[config.mk]
export PLATFORM = asap7
export DESIGN_NAME = ula_param_flat
export DESIGN_NICKNAME = d
export VERILOG_FILES = /design/src/rtl/ula_if.sv /design/src/rtl/ula_param.sv /design/src/flat_wrapper.sv
export SDC_FILE = /design/constraint.sdc
export NUM_CORES = 1
export LEC_CHECK = 0
export ABC_AREA = 1
export BUFFER_PORTS_ARGS = -buffer_cell BUFx3_ASAP7_75t_R
export CAP_MARGIN = 0
export CORE_MARGIN = 2.5
export CORE_UTILIZATION = 45
export CORNER = TC
export CTS_BUF_LIST = BUFx16f_ASAP7_75t_R
export DETAILED_ROUTE_END_ITERATION = 7
export GPL_ROUTABILITY_DRIVEN = 0
export PLACE_DENSITY_LB_ADDON = 0.1
export SYNTH_ARGS = -nofsm -noshare
export SYNTH_HDL_FRONTEND = slang
export SYNTH_SLANG_ARGS = --single-unit
[constraint.sdc]
# times in ps, capacitances in fF
create_clock -name Clock -period 800 [get_ports Clock]
set_clock_uncertainty 10 [all_clocks]
set_input_delay 80 -clock Clock [delete_from_list [all_inputs] [get_ports Clock]]
set_output_delay 80 -clock Clock [all_outputs]
set_load 0.5 [all_outputs]
[src/rtl/ula_if.sv]
// Operand/result bundle for ula_param: request side (Start, A, B, Opcode)
// and registered result side (ResultadoULA, Done, Busy, flags).
interface ula_if #(
  parameter int W = 16
);
  logic         Start;
  logic [W-1:0] A;
  logic [W-1:0] B;
  logic [3:0]   Opcode;
  logic [W-1:0] ResultadoULA;
  logic         Done;
  logic         Busy;
  logic         Zero;
  logic         Negative;
  logic         Carry;
  logic         Overflow;

  modport master (
    output Start, A, B, Opcode,
    input  ResultadoULA, Done, Busy,
    input  Zero, Negative, Carry, Overflow
  );

  modport slave (
    input  Start, A, B, Opcode,
    output ResultadoULA, Done, Busy,
    output Zero, Negative, Carry, Overflow
  );
endinterface

[src/rtl/ula_param.sv]
// Registered W-bit ALU with Start/Done handshake, flags, full shifter
// and an iterative shift-add multiplier.
module ula_param #(
  parameter int W          = 16,
  parameter int SLT_SIGNED = 0,
  parameter int MUL_EN     = 1
) (
  input logic Clock,
  input logic Resetn,
  ula_if.slave bus
);
  localparam int L = $clog2(W);

  localparam logic [3:0] OP_ADD = 4'b0101;
  localparam logic [3:0] OP_SUB = 4'b0110;
  localparam logic [3:0] OP_OR  = 4'b0111;
  localparam logic [3:0] OP_SLT = 4'b1000;
  localparam logic [3:0] OP_SLL = 4'b1001;
  localparam logic [3:0] OP_SRL = 4'b1010;
  localparam logic [3:0] OP_AND = 4'b1011;
  localparam logic [3:0] OP_XOR = 4'b1100;
  localparam logic [3:0] OP_SRA = 4'b1101;
  localparam logic [3:0] OP_MUL = 4'b1110;

  typedef enum logic {IDLE, MUL} state_t;

  state_t       state_q, state_d;
  logic [W-1:0] res_q, res_d;
  logic         z_q, z_d;
  logic         n_q, n_d;
  logic         c_q, c_d;
  logic         v_q, v_d;
  logic         done_q, done_d;
  logic [W-1:0] mcand_q, mcand_d;
  logic [W-1:0] mplier_q, mplier_d;
  logic [W-1:0] acc_q, acc_d;
  logic [L-1:0] cnt_q, cnt_d;

  logic [W:0]   sum_w;
  logic [W:0]   dif_w;
  logic [L-1:0] shamt;
  logic         big_sh;
  logic         lt;
  logic         is_mul;
  logic [W-1:0] alu_res;
  logic         alu_c;
  logic         alu_v;
  logic [W-1:0] prod;

  always_comb begin
    sum_w  = {1'b0, bus.A} + {1'b0, bus.B};
    dif_w  = {1'b0, bus.A} - {1'b0, bus.B};
    shamt  = bus.B[L-1:0];
    big_sh = |bus.B[W-1:L];
    if (SLT_SIGNED != 0) lt = $signed(bus.A) < $signed(bus.B);
    else                 lt = bus.A < bus.B;
    is_mul = (MUL_EN != 0) && (bus.Opcode == OP_MUL);

    alu_res = bus.B;
    alu_c   = 1'b0;
    alu_v   = 1'b0;
    case (bus.Opcode)
      OP_ADD: begin
        alu_res = sum_w[W-1:0];
        alu_c   = sum_w[W];
        alu_v   = (bus.A[W-1] == bus.B[W-1]) &&
                  (sum_w[W-1] != bus.A[W-1]);
      end
      OP_SUB: begin
        alu_res = dif_w[W-1:0];
        alu_c   = dif_w[W];
        alu_v   = (bus.A[W-1] != bus.B[W-1]) &&
                  (dif_w[W-1] != bus.A[W-1]);
      end
      OP_OR:  alu_res = bus.A | bus.B;
      OP_SLT: alu_res = {{(W-1){1'b0}}, lt};
      OP_SLL: alu_res = big_sh ? '0 : (bus.A << shamt);
      OP_SRL: alu_res = big_sh ? '0 : (bus.A >> shamt);
      OP_AND: alu_res = bus.A & bus.B;
      OP_XOR: alu_res = bus.A ^ bus.B;
      OP_SRA: alu_res = big_sh ? {W{bus.A[W-1]}}
                               : W'($signed(bus.A) >>> shamt);
      default: alu_res = bus.B;
    endcase
  end

  always_comb begin
    state_d  = state_q;
    res_d    = res_q;
    z_d      = z_q;
    n_d      = n_q;
    c_d      = c_q;
    v_d      = v_q;
    done_d   = 1'b0;
    mcand_d  = mcand_q;
    mplier_d = mplier_q;
    acc_d    = acc_q;
    cnt_d    = cnt_q;
    prod     = acc_q + (mplier_q[0] ? mcand_q : '0);

    case (state_q)
      IDLE: begin
        if (bus.Start) begin
          if (is_mul) begin
            mcand_d  = bus.A;
            mplier_d = bus.B;
            acc_d    = '0;
            cnt_d    = '0;
            state_d  = MUL;
          end else begin
            res_d  = alu_res;
            z_d    = (alu_res == '0);
            n_d    = alu_res[W-1];
            c_d    = alu_c;
            v_d    = alu_v;
            done_d = 1'b1;
          end
        end
      end
      MUL: begin
        acc_d    = prod;
        mcand_d  = mcand_q << 1;
        mplier_d = mplier_q >> 1;
        cnt_d    = cnt_q + 1'b1;
        // The final bit's partial sum goes straight to the result.
        if (cnt_q == L'(W-1)) begin
          res_d   = prod;
          z_d     = (prod == '0);
          n_d     = prod[W-1];
          c_d     = 1'b0;
          v_d     = 1'b0;
          done_d  = 1'b1;
          state_d = IDLE;
        end
      end
      default: state_d = IDLE;
    endcase
  end

  always_ff @(posedge Clock or negedge Resetn) begin
    if (!Resetn) begin
      state_q  <= IDLE;
      res_q    <= '0;
      z_q      <= 1'b0;
      n_q      <= 1'b0;
      c_q      <= 1'b0;
      v_q      <= 1'b0;
      done_q   <= 1'b0;
      mcand_q  <= '0;
      mplier_q <= '0;
      acc_q    <= '0;
      cnt_q    <= '0;
    end else begin
      state_q  <= state_d;
      res_q    <= res_d;
      z_q      <= z_d;
      n_q      <= n_d;
      c_q      <= c_d;
      v_q      <= v_d;
      done_q   <= done_d;
      mcand_q  <= mcand_d;
      mplier_q <= mplier_d;
      acc_q    <= acc_d;
      cnt_q    <= cnt_d;
    end
  end

  assign bus.ResultadoULA = res_q;
  assign bus.Done         = done_q;
  assign bus.Busy         = (state_q == MUL);
  assign bus.Zero         = z_q;
  assign bus.Negative     = n_q;
  assign bus.Carry        = c_q;
  assign bus.Overflow     = v_q;
endmodule

[src/flat_wrapper.sv]
// flat-port wrapper written by rule: the top's interface ports become plain ports
module ula_param_flat 
#(
  parameter int W          = 16,
  parameter int SLT_SIGNED = 0,
  parameter int MUL_EN     = 1
)
  (Clock, Resetn, bus_Start, bus_A, bus_B, bus_Opcode, bus_ResultadoULA, bus_Done, bus_Busy, bus_Zero, bus_Negative, bus_Carry, bus_Overflow);
  ula_if #(.W(W)) bus_i ();
  input logic Clock;
  input logic Resetn;
  input wire logic [$bits(bus_i.Start)-1:0] bus_Start;
  input wire logic [$bits(bus_i.A)-1:0] bus_A;
  input wire logic [$bits(bus_i.B)-1:0] bus_B;
  input wire logic [$bits(bus_i.Opcode)-1:0] bus_Opcode;
  output wire logic [$bits(bus_i.ResultadoULA)-1:0] bus_ResultadoULA;
  output wire logic [$bits(bus_i.Done)-1:0] bus_Done;
  output wire logic [$bits(bus_i.Busy)-1:0] bus_Busy;
  output wire logic [$bits(bus_i.Zero)-1:0] bus_Zero;
  output wire logic [$bits(bus_i.Negative)-1:0] bus_Negative;
  output wire logic [$bits(bus_i.Carry)-1:0] bus_Carry;
  output wire logic [$bits(bus_i.Overflow)-1:0] bus_Overflow;
  assign bus_i.Start = bus_Start;
  assign bus_i.A = bus_A;
  assign bus_i.B = bus_B;
  assign bus_i.Opcode = bus_Opcode;
  assign bus_ResultadoULA = bus_i.ResultadoULA;
  assign bus_Done = bus_i.Done;
  assign bus_Busy = bus_i.Busy;
  assign bus_Zero = bus_i.Zero;
  assign bus_Negative = bus_i.Negative;
  assign bus_Carry = bus_i.Carry;
  assign bus_Overflow = bus_i.Overflow;
  ula_param #(.W(W), .SLT_SIGNED(SLT_SIGNED), .MUL_EN(MUL_EN)) u_core (.Clock(Clock), .Resetn(Resetn), .bus(bus_i));
endmodule
# Word-level counts from Yosys, hierarchy flattened
# Cells that the tools add are included.
[op_classes]
add_sub_neg = 4
n_lt_le_gt_ge = 1
eq_ne = 19
shift = 3
mux = 46
bitwise = 4
reduce_logical = 7
[op_table]
columns = ["operator", "count"]
rows = [
  ["16-bit two-way mux", 13],
  ["16-bit one-hot mux with 9 select lines", 1],
  ["16-bit one-hot mux with 2 select lines", 4],
  ["4-bit equality test, second input constant", 8],
  ["16-bit logical NOT", 2],
  ["16-bit by 16-bit adder with 17-bit output", 1],
  ["1-bit two-way mux", 17],
  ["16-bit by 16-bit subtractor with 17-bit output", 1],
  ["16-bit adder", 1],
  ["16-bit bitwise AND", 1],
  ["16-bit less-than comparator", 1],
  ["16-bit bitwise OR", 1],
  ["1-bit one-hot mux with 2 select lines", 8],
  ["16-bit by 4-bit << shifter with 16-bit output", 1],
  ["16-bit by 4-bit right shift with 16-bit output", 1],
  ["16-bit by 4-bit >>> shifter with 16-bit output", 1],
  ["16-bit XOR", 1],
  ["4-bit by 3-bit equality test with 1-bit output, second input constant", 3],
  ["12-bit OR reduction", 1],
  ["4-bit two-way mux", 2],
  ["4-bit one-hot mux with 2 select lines", 1],
  ["2-bit inequality test, second input constant", 3],
  ["4-bit by 1-bit adder with 4-bit output, second input constant", 1],
  ["1-bit inequality test", 3],
  ["other kinds (6)", 7],
]
[totals]
register_bits = 74
input_bits = 39
out_inout_bits = 22
wordCells = 95

# Longest topological paths before layout
# Gate-level depths: netlist (run 1).
[depth]
ltp_word = 7
ltp_mapped = 21
mapped_depth_nobuf = 19

# Least setup slack after synthesis (run 1)
# Ideal clock, no wire load.
[synth_timing]
path_kind = "flip-flop to flip-flop"
start = "register u_core.mplier_q[0]"
end = "register u_core.z_q, in the netlist u_core.bus.Zero"
setup_ps = 8.2
arrival_time_ps = 492.2
t_required_ps = 781.8
path_slack_ps = 289.5
path_stages_with_launch = 22
path_buffers = 2
period_less_slack_ps = 510.5
path_cell_list = "DFFASRHQNx1 > BUFx6f > BUFx3 > NOR2x1 > AND2x2 > FAx1 > INVx1 > FAx1 > INVx1 > FAx1 > AND3x1 > OA211x2 > NAND2x1 > NOR2x1 > NAND2x1 > NOR2x1 > NAND3x1 > NOR2x1 > NAND3x1 > NOR2x1 > AOI21x1 > AOI21x1"
[synth_between]
elab_chain_len = 5
[synth_lines]
columns = ["item", "line_no", "source"]
rows = [
  ["from (decl)", "ula_param.sv:35", "logic [W-1:0] mplier_q, mplier_d;"],
  ["from (signal assigned)", "ula_param.sv:162", "mplier_q <= mplier_d;"],
  ["16-bit two-way mux", "ula_param.sv:99", "prod = acc_q + (mplier_q[0] ? mcand_q : '0);"],
  ["16-bit adder", "ula_param.sv:99", ""],
  ["16-bit logical NOT", "ula_param.sv:128", "z_d = (prod == '0);"],
  ["1-bit two-way mux", "ula_param.sv:126", "if (cnt_q == L'(W-1)) begin"],
  ["1-bit one-hot mux with 2 select lines", "ula_param.sv:101", "case (state_q)"],
  ["to (signal assigned)", "ula_param.sv:156", "z_q <= z_d;"],
  ["to (decl)", "ula_param.sv:29", "logic z_q, z_d;"],
]
# Every way passes these cells. The select of a mux whose other input is x is not followed.
# A chain may end at the register's enable or synchronous reset.

# Worst setup path in the final report (run 1)
# Ends and elaborated chain as after synthesis.

==> metrics.md, run 1 <==
| Metric | Value |
|---|---|
| Status | completed |
| Routed vias | approximately 11000 |
| Largest net degree at the start of global routing | between 70 and 80 |
| Syn Inst Count | roughly 1300 |
| Sequential Power Share | 0.247 |
| Die Y | between 20 and 25 um |
| PwrDens | 4250 nW/um2 |
| Postcts setup bufs | 0 |
| Psw | 0.292 mW |
| DRT iter0 DRCs | around 190 |
| Cts bufs inserted | 9 |
| Worst-Skew Late Latency | roughly 50 ps |
| # rows | 65 |
| Post-Syn Area | 144 um2 |
| CTS tree | done |
| First-pass GRT wire length | a little over 6 mm |
| Sw Share | 0.442 |
| Buffers from clock root to sink, at most | 2 |
| Total placed cells including tap cells | 1501 |
| Non-filler cells, final | between 1500 and 2000 |
| Synthesized-area fraction occupied by adder cells | 0.0103 |
| Grt ovf | 0 |
| Seq/Total Area, Yosys | 0.192 |
| CP Class | reg -> reg |
| Port Buffers | 60 |
| Critical Path End Type | register |
| Clock tree sinks | 73 |
| DRC viols | 0 |
| Post-placement setup slack | 215 ps |
| Avg Inst Size Synth | approximately 0.11 um2 |
| Setup violators final | 0 |
| Final worst path period need | between 500 and 600 ps |
| Share of cells above drive strength 1 | 0.191 |
| Slew HR | 0.212 |
| Max Freq | roughly 1700 MHz |
| Crit share post-route | 0.738 |
| Fin util | 0.494 |
| Most frequent cells in the layout | 170 x INVx1, 169 x NOR2x1, 144 x AO21x1 |
| Most frequent CP cell | NOR2x1 |
| Largest family of logic cells by synthesized area | simple AND/OR/NAND/NOR gates |
| Fin. Hold Viols | 0 |
| Slowest library cell on the worst path | DFFASRHQNx1 |
| GR Util All Layers | 0.0920 |
| Placed Area | 152 um2 |
| Initial cell density of the core | 0.461 |
| Filler Cell Count | 1824 |
| Post-synthesis compound-gate area fraction | 0.330 |
| Die X | approximately 23 um |
| Post-route cell area | 155 um2 |
| Post-Route WL | 4.09 mm |
| Xor and xnor area share after synthesis | 0.0378 |
| Post-synthesis simple-gate area fraction | 0.333 |
| WL/cell | about 2.7 um |
| Setup TNS | 0 ps |
| Cts repair resizes | 0 |
| RSZ-0062 raised after global routing | no |
| FF+latch count, synth | 73 |
| Hold WC Path Type | in -> reg |
| DR top layer | M5 |
| Die footprint | 525 um2 |
| Router iterations before antenna repair | 4 |
| DP HPWL | roughly 3.4 mm |
| Synth-to-Final Area Change | 7.28% |
| ANT cells | 0 |
| Internal power | between 0.3 and 0.4 mW |
| Combinational power share | 0.558 |
| M3 WL post-DR | ~2.0 mm |
| Most common cell after layout, fill and taps aside | INVx1 |
| Arr. time, crit path | slightly above 600 ps |
| H-tree depth | 3 |
| Req. time, crit path | 829 ps |
| Worst VDD drop | about 2.0 mV |
| CP peak stage delay | approximately 120 ps |
| Clock share of power | 0.195 |
| Worst-path clk slew | roughly 11 ps |
| ANT nets after route | 0 |
| Hold Buf Count CTS | 0 |
| Synth cell types | 43 |
| Ys Warns | 1 |
| Top-level I/O count | around 60 |
| Crit-path max FO | 16 |
| M2 WL | about 1.6 mm |
| CP cell instances | NOR2x1 -> AND2x2 -> FAx1 -> INVx1 -> FAx1 -> INVx1 -> FAx1 -> AND3x1 -> OA211x2 -> NAND2x1 -> NOR2x1 -> NAND2x1 -> NOR2x1 -> NAND3x1 -> NOR2x1 -> NAND3x1 -> NOR2x1 -> AOI21x1 -> AOI21x1 |
| Max cap viols | 0 |
| Root buf cell | BUFx16f |
| Via density | about 7.6 |
| Min setup slack post-route | about 210 ps |
| Number of global-route vias before repair | approximately 10000 |
| CP Launch Type | register |
| Core Area | ~310 um2 |
| M4 Routed Length | 365 um |
| Worst Tran Pin Value | ~250 ps |
| Lkg Pwr | around 110 nW |
| Slew Limit Fails | 0 |
| Layout Nets | approximately 1400 |
synth_stat cells:
master | instances | area share
NOR2x2 | 8 | 0.0081
NOR2x1 | 169 | 0.10
AND3x1 | 26 | 0.016
AOI21x1 | 91 | 0.073
OR2x2 | 5 | 0.0030
TIEHIx1 | 1 | 0.00030
NOR3x2 | 1 | 0.0020
OA21x2 | 24 | 0.017
XOR2x2 | 20 | 0.022
AO22x2 | 1 | 0.0010
AO22x1 | 33 | 0.030
AO32x1 | 5 | 0.0040
OAI22x1 | 8 | 0.0081
NOR3x1 | 11 | 0.012
BUFx6f | 5 | 0.0050
INVx3 | 2 | 0.0010
INVx4 | 3 | 0.0018
XNOR2x2 | 13 | 0.014
AND2x2 | 72 | 0.044
AND4x1 | 2 | 0.0014
AOI211x1 | 4 | 0.0048
INVx2 | 16 | 0.0065
MAJx2 | 2 | 0.0018
NAND3x1 | 34 | 0.038
NAND2x1 | 136 | 0.082
AO221x1 | 5 | 0.0050
AO21x2 | 2 | 0.0014
OA22x2 | 2 | 0.0020
BUFx4 | 1 | 0.00071
NAND2x2 | 15 | 0.015
DFFASRHQNx1 | 73 | 0.19
BUFx3 | 18 | 0.011
BUFx2 | 32 | 0.016
AO21x1 | 144 | 0.087
OR4x1 | 1 | 0.00071
BUFx4f | 4 | 0.0032
XOR2x1 | 1 | 0.0012
OR3x1 | 14 | 0.0085
FAx1 | 6 | 0.0085
INVx1 | 170 | 0.051
OA211x2 | 2 | 0.0016
OAI21x1 | 105 | 0.085
AOI22x1 | 10 | 0.010
critical path: cells and delay by family, from the launching register on:
kind,cells,cell delay (ps)
adders and majority gates,3,118
AOI/OAI and AO/OA,3,61
and+or+nand+nor,11,221
DFF,1,121
buffers and inverters,2,47
logic make-up after synthesis:
logic type,Yosys count
compound gates,436
other cells,1
fa+ha+maj,8
simple gates,494
buf+inv,251
xor+xnor,34
flops,73
per-stage QoR:
stage | power [mW] | hold WS, ps
final | 0.659 | 47.9
after global routing | 0.686 | 46.2
after CTS | 0.661 | 43.3
after detailed placement | 0.532 | 48.4
after global placement | 0.531 | 48.4
after floorplan | 0.471 | 44.8
state kept, by name (all words and copies together) (netlist names):
name / count
u_core.acc_q: 16
u_core.cnt_q: 4
u_core.mplier_q: 16
u_core.bus.Overflow: 1
u_core.bus.ResultadoULA: 16
u_core.mcand_q: 16
u_core.bus.Busy: 1
u_core.bus.Done: 1
u_core.bus.Carry: 1
u_core.bus.Zero: 1
worst paths after layout:
path / depth (start not counted) / slack (ps) / from / endpoint
setup reg to reg: 19 / 209 / u_core.mplier_q[0] / u_core.bus.Zero
min in group asynchronous: 1 / 59 / Resetn / u_core.acc_q[1]
hold reg to reg: 1 / 49 / u_core.bus.Carry / u_core.bus.Carry
setup / recovery: 19 / 209 / u_core.mplier_q[0] / u_core.bus.Zero
max in group asynchronous: 1 / 668 / Resetn / u_core.mplier_q[3]
hold / removal: 2 / 48 / bus_A[0] / u_core.mcand_q[0]
metal layers:
metal / global-route usage / vias to the layer above
M7: 0 / -
M4: 0.0203 / 65
M5: 0.0197 / 0
M1: - / 4333
M2: 0.211 / 6435
M3: 0.191 / 626
M6: 0 / 0
power by group through the flow:
| stage | Combinational, mW | Clock, mW | Sequential [mW] |
|---|---|---|---|
| floorplan | 0.313 | 0 | 0.158 |
| global placement | 0.367 | 0 | 0.164 |
| detailed placement | 0.368 | 0 | 0.164 |
| CTS | 0.369 | 0.130 | 0.163 |
| global route | 0.387 | 0.135 | 0.165 |
| finish | 0.368 | 0.129 | 0.163 |
area by class of cell:
type,count,area [um2],area share
Clock buffer,9,2.89,0.0186
Clock inverter,6,0.452,0.00292
Inverter,191,8.79,0.0567
Multi-Input combinational cell,972,103,0.663
Sequential cell,73,27.7,0.179
Tap cell,130,3.79,0.0245
Tie cell,73,3.19,0.0206
Timing Repair Buffer,62,5.42,0.0350
(Power assumes the default switching activity.)
==> run 2, diff against run 1 <==
clock period = 500 ps   (was 800 ps; I/O delays follow)
==> metrics.md, run 2 (synthesis results as in run 1) <==
| Metric | Value |
|---|---|
| Router iterations before antenna repair | 3 (-1) |
| Worst Tran Pin Value | 170 ps (-82.2 ps) |
| Grt ovf | 0 (unchanged) |
| GRT Max-Usage Layer | M2 |
| Die Y | 22.9 um (unchanged) |
| Post-Route WL | 4.17 mm (+1.9%) |
| Worst VDD drop | 2.79 mV (+40%) |
| Die X | 22.9 um (unchanged) |
| Req. time, crit path | 530 ps (-299 ps) |
| DP HPWL | 3.45 mm (+2.5%) |
| Arr. time, crit path | 512 ps (-108 ps) |
| Slew HR | 0.469 (+0.257) |
| Synth-to-Final Area Change | 8.65% |
| Crit-path max FO | 3 (-13) |
| CP Class | reg -> reg |
| Via density | 7.70 (+1.9%) |
| Root buf cell | BUFx16f |
| First-pass GRT wire length | 6.17 mm (+2.1%) |
| ANT nets after route | 0 (unchanged) |
| Slew Limit Fails | 0 (unchanged) |
| DRT iter0 DRCs | 208 (+8.3%) |
| Post-route cell area | 157 um2 (+1.3%) |
| Cts bufs inserted | 9 (unchanged) |
| CP peak stage delay | 72 ps (-49 ps) |
| Reg2Reg Capture Point | u_core.bus.Zero |
| H-tree depth | 3 (unchanged) |
| DRC viols | 0 (unchanged) |
| Buffers from clock root to sink, at most | 2 (unchanged) |
| WL/cell | 2.71 um (+0.60%) |
| Initial cell density of the core | 0.461 (unchanged) |
| PwrDens | 6800 nW/um2 (+60%) |
| Most frequent CP cell | NOR2x1 |
| CTS tree | done |
| Placed Area | 153 um2 (+1.2%) |
| M4 track demand over resource | 0.0203 (unchanged) |
| Port Buffers | 60 (unchanged) |
| WP buf/inv | 2 (unchanged) |
| Min setup slack post-route | 17.5 ps (-192 ps) |
| Critical Path End Type | register |
| ANT cells | 0 (unchanged) |
| R2R Path Start | u_core.mplier_q[0] |
| GRT M3 Usage | 0.193 (+0.00200) |
| M2 Usage GRT | 0.224 (+0.0127) |
| Number of global-route vias before repair | 10200 (+1.7%) |
| Die footprint | 525 um2 (unchanged) |
| Setup violators final | 0 (unchanged) |
| Worst R2R Path Depth | 19 (unchanged) |
| Top-level I/O count | 61 (unchanged) |
| Lkg Pwr | 117 nW (+2.5%) |
| Crit share post-route | 0.965 (+0.226) |
| CP cell instances | NOR2x2 -> AND2x4 -> FAx1 -> INVx1 -> FAx1 -> INVx1 -> FAx1 -> AND3x1 -> OA211x2 -> NAND2x1 -> NOR2x1 -> NAND2x1 -> NOR2x1 -> NAND3x1 -> NOR2x1 -> NAND3x1 -> NOR2x1 -> AOI21x1 -> AOI21x1 |
| Most frequent cells in the layout | 169 x INVx1, 168 x NOR2x1, 144 x AO21x1 |
| Post-placement setup slack | 10.4 ps (-204 ps) |
| Share of cells above drive strength 1 | 0.204 (+0.0129) |
| Hold WC Path Type | in -> async |
| Slowest library cell on the worst path | DFFASRHQNx1 |
| Routed vias | 11800 (+3.2%) |
| Fin. Hold Viols | 0 (unchanged) |
| Max Freq | 2070 MHz (+22%) |
| Core Area | 314 um2 (unchanged) |
| Final worst path period need | 482 ps (-108 ps) |
| Largest net degree at the start of global routing | 52 (-30%) |
| CP Launch Type | register |
| Most common cell after layout, fill and taps aside | INVx1 |
| Cell family with most CP delay | simple AND/OR/NAND/NOR gates |
| # rows | 65 (unchanged) |
| GR Util All Layers | 0.0936 (+0.00161) |
| Status | completed |
| Max cap viols | 0 (unchanged) |
| Clock tree sinks | 73 (unchanged) |
| Flop-to-flop setup slack | 18 ps (-192 ps) |
| Worst-path clk slew | 15 ps (+5 ps) |
| Worst-Skew Late Latency | 50 ps (about the same) |
| Layout Nets | 1447 (+1.4%) |
[run 2: final cells by class]
type	instances	area [um2]
clock buffer	9	2.89
clock inverter	6	0.452
fill	1807	157
inverter	191	8.79
multi-input combinational	972	103
sequential	73	27.7
tap	130	3.79
tie	73	3.19
timing repair buffer	82	7.29
[run 2: worst max path at each step]
stage / start / end / slack [ps] / cells after the start
after global placement: u_core.mplier_q[0] / u_core.bus.Zero / 17 / 19
after floorplan: u_core.mplier_q[0] / u_core.bus.Zero / 1 / 21
after CTS: u_core.mplier_q[0] / u_core.bus.Zero / 9 / 19
after global routing: u_core.mplier_q[0] / u_core.bus.Zero / -2 / 19
final: u_core.mplier_q[0] / u_core.bus.Zero / 18 / 19
after detailed placement: u_core.mplier_q[0] / u_core.bus.Zero / 10 / 19
[run 2: metrics by stage]
step           utilization  hold WS (ps)  total power, mW  instances  TNS [ps]
3_5_place_dp         0.489          49.0            0.860       1519         0
4_1_cts              0.500          12.2             1.07       1534         0
5_1_grt              0.500          13.1             1.11       1536     -1.68
3_3_place_gp         0.489          48.9            0.858       1519         0
6_report             0.500          9.63             1.07       1536         0
2_1_floorplan            -          18.8            0.755       1369         0
[run 2: layer usage]
metal / vias up / routed length (um) / part of all wire
M7: - / 0 / 0
M6: 0 / 0 / 0
M5: 0 / 61 / 0.015
M4: 51 / 372 / 0.089
M3: 668 / 2060 / 0.50
M2: 6733 / 1670 / 0.40
M1: 4374 / - / -
[run 2: where the power goes]
part	internal (mW)	switching, mW
Clock	0.128	0.0800
Sequential	0.225	0.0313
Combinational	0.243	0.361
[run 2: timing repair]
action	CTS	global route
endpoints found under the setup margin	0	1
setup buffers	0	2
hold buffers	0	0
gates resized for setup	0	0
==> run 3, diff against run 2 <==
CORE_MARGIN = 0.75   (was 2.5)
RECOVER_POWER = 25   (was not set)
==> metrics.md, run 3 (synthesis results as in run 1) <==
| Metric | Value |
|---|---|
| Crit-path max FO | 3 (unchanged) |
| M2 WL | 1.52 mm (-8.8%) |
| Die Y | 19.4 um (-15%) |
| Critical Path End Type | register |
| Layout Nets | 1443 (-0.28%) |
| CP peak stage delay | 72 ps (about the same) |
| ANT nets after route | 0 (unchanged) |
| Worst VDD drop | 2.38 mV (-15%) |
| Failing checks | slew limit |
| CP cell instances | NOR2x2 -> AND2x4 -> FAx1 -> INVx1 -> FAx1 -> INVx1 -> FAx1 -> AND3x1 -> OA211x2 -> NAND2x1 -> NOR2x1 -> NAND2x1 -> NOR2x1 -> NAND3x1 -> NOR2x1 -> NAND3x1 -> NOR2x1 -> AOI21x1 -> AOI21x1 |
| Max Freq | 2090 MHz (+0.63%) |
| Fin. Hold Viols | 0 (unchanged) |
| CTS tree | done |
| WL/cell | 2.60 um (-4.1%) |
| Most common cell after layout, fill and taps aside | INVx1 |
| Buffers from clock root to sink, at most | 2 (unchanged) |
| PwrDens | 6830 nW/um2 (+0.47%) |
| Slew HR | -0.0619 (-0.531) |
| Post-Route WL | 4.00 mm (-4.2%) |
| Post-route cell area | 157 um2 (-0.11%) |
| Critical Path Sink | u_core.bus.Zero |
| Top-level I/O count | 61 (unchanged) |
| Clock tree sinks | 73 (unchanged) |
| Router iterations before antenna repair | 4 (+1) |
| DRT iter0 DRCs | 280 (+35%) |
| Slew Limit Fails | 74 (+74) |
| Final worst path period need | 479 ps (-3.00 ps) |
| First-pass GRT wire length | 5.96 mm (-3.3%) |
| Routed vias | 11500 (-2.7%) |
| Port Buffers | 60 (unchanged) |
| ANT cells | 0 (unchanged) |
| Die footprint | 377 um2 (-28%) |
| Most frequent cells in the layout | 169 x INVx1, 168 x NOR2x1, 144 x AO21x1 |
| Worst-path clk slew | 12 ps (-3 ps) |
| Placed Area | 153 um2 (-0.13%) |
| Arr. time, crit path | 511 ps (about the same) |
| GR Util All Layers | 0.128 (+0.0346) |
| Req. time, crit path | 531 ps (+2 ps) |
| # rows | 66 (+1.5%) |
| Lkg Pwr | 116 nW (-0.32%) |
| Max cap viols | 0 (unchanged) |
| Die X | 19.4 um (-15%) |
| Hold Buf Count CTS | 0 (unchanged) |
| Initial cell density of the core | 0.454 (-0.00698) |
| M3 WL post-DR | 2.11 mm (+2.0%) |
| Largest net degree at the start of global routing | 74 (+42%) |
| Hold WC Path Type | in -> reg |
| Worst-Skew Late Latency | 49 ps (about the same) |
| DRC viols | 0 (unchanged) |
| Worst Tran Pin Value | 340 ps (+170 ps) |
| Flop-to-flop setup slack | 21 ps (+3 ps) |
| Root buf cell | BUFx16f |
| Cts bufs inserted | 9 (unchanged) |
| Crit share post-route | 0.959 (-0.00600) |
| M4 Routed Length | 282 um (-24%) |
| Share of cells above drive strength 1 | 0.202 (-0.00170) |
| Worst R2R Path Depth | 19 (unchanged) |
| Core Area | 319 um2 (+1.5%) |
| Status | finished, violations left |
| Grt ovf | 0 (unchanged) |
| Most frequent CP cell | NOR2x1 |
| Via density | 7.49 (-2.7%) |
| Worst setup path start | u_core.mplier_q[0] |
| CP Launch Type | register |
| Slowest library cell on the worst path | DFFASRHQNx1 |
| Reg2Reg Capture Point | u_core.bus.Zero |
| DP HPWL | 3.31 mm (-4.0%) |
| Number of global-route vias before repair | 10300 (+1.0%) |
| H-tree depth | 3 (unchanged) |
| Setup violators final | 0 (unchanged) |
| R2R Path Start | u_core.mplier_q[0] |
| Synth-to-Final Area Change | 8.53% |
| Setup TNS | 0 ps (unchanged) |
| CP Class | reg -> reg |
| RSZ-0062 raised after global routing | no |
-- run 3: metrics by stage --
step,hold slack [ps],instances,setup slack (ps),power [mW],util
5_1_grt,19.1,1535,0.872,1.11,0.492
2_1_floorplan,18.8,1369,1.31,0.755,-
6_report,20.6,1535,20.5,1.07,0.492
3_3_place_gp,49.0,1518,19.7,0.858,0.481
3_5_place_dp,49.5,1518,18.2,0.859,0.481
4_1_cts,15.7,1534,18.0,1.07,0.492
-- run 3: metal layers --
layer	global-route usage	vias up	share of wire
M1	-	4366	-
M2	0.288	6486	0.38
M3	0.283	576	0.53
M4	0.0209	73	0.071
M5	0.0240	0	0.021
M6	0	0	0
M7	0	-	0
-- run 3: power breakdown --
part           total [mW]  leakage (nW)  internal (mW)  switching, mW
clock               0.213          5.27          0.130         0.0831
sequential          0.256          11.3          0.225         0.0305
combinational       0.603          99.9          0.241          0.362
total                1.07           116          0.596          0.475
-- run 3: critical path, delay by kind of cell, from the launching register on --
kind | cells | cell delay, ps
buffers and inverters | 2 | 41
flip-flops | 1 | 72
AND/OR/NAND/NOR | 11 | 185
adder cells (fa/ha/maj) | 3 | 101
AO/OA/AOI/OAI | 3 | 62
-- run 3: how the worst min path moves through the flow --
| stage | from | to | slack [ps] | cells after the start |
|---|---|---|---|---|
| 2_1_floorplan | Resetn | u_core.acc_q[0] | 19 | 0 |
| 3_3_place_gp | u_core.bus.Carry | u_core.bus.Carry | 49 | 1 |
| 3_5_place_dp | u_core.bus.Carry | u_core.bus.Carry | 49 | 1 |
| 4_1_cts | bus_B[10] | u_core.mplier_q[10] | 16 | 2 |
| 5_1_grt | bus_B[13] | u_core.mplier_q[13] | 19 | 2 |
| 6_report | bus_B[10] | u_core.mplier_q[10] | 21 | 2 |
-- run 3: timing repair --
item,4_1_cts,5_1_grt
setup endpoints to repair,0,1
resized for setup,0,0
setup buffers,0,1
-- run 3: final cells by class --
type                       count  area (um2)
tie                           73        3.19
inverter                     191        8.79
timing repair buffer          78        6.93
sequential                    73        27.7
multi-input combinational    972         103
clock inverter                 7       0.583
fill                        1845         162
tap                          132        3.85
clock buffer                   9        2.89
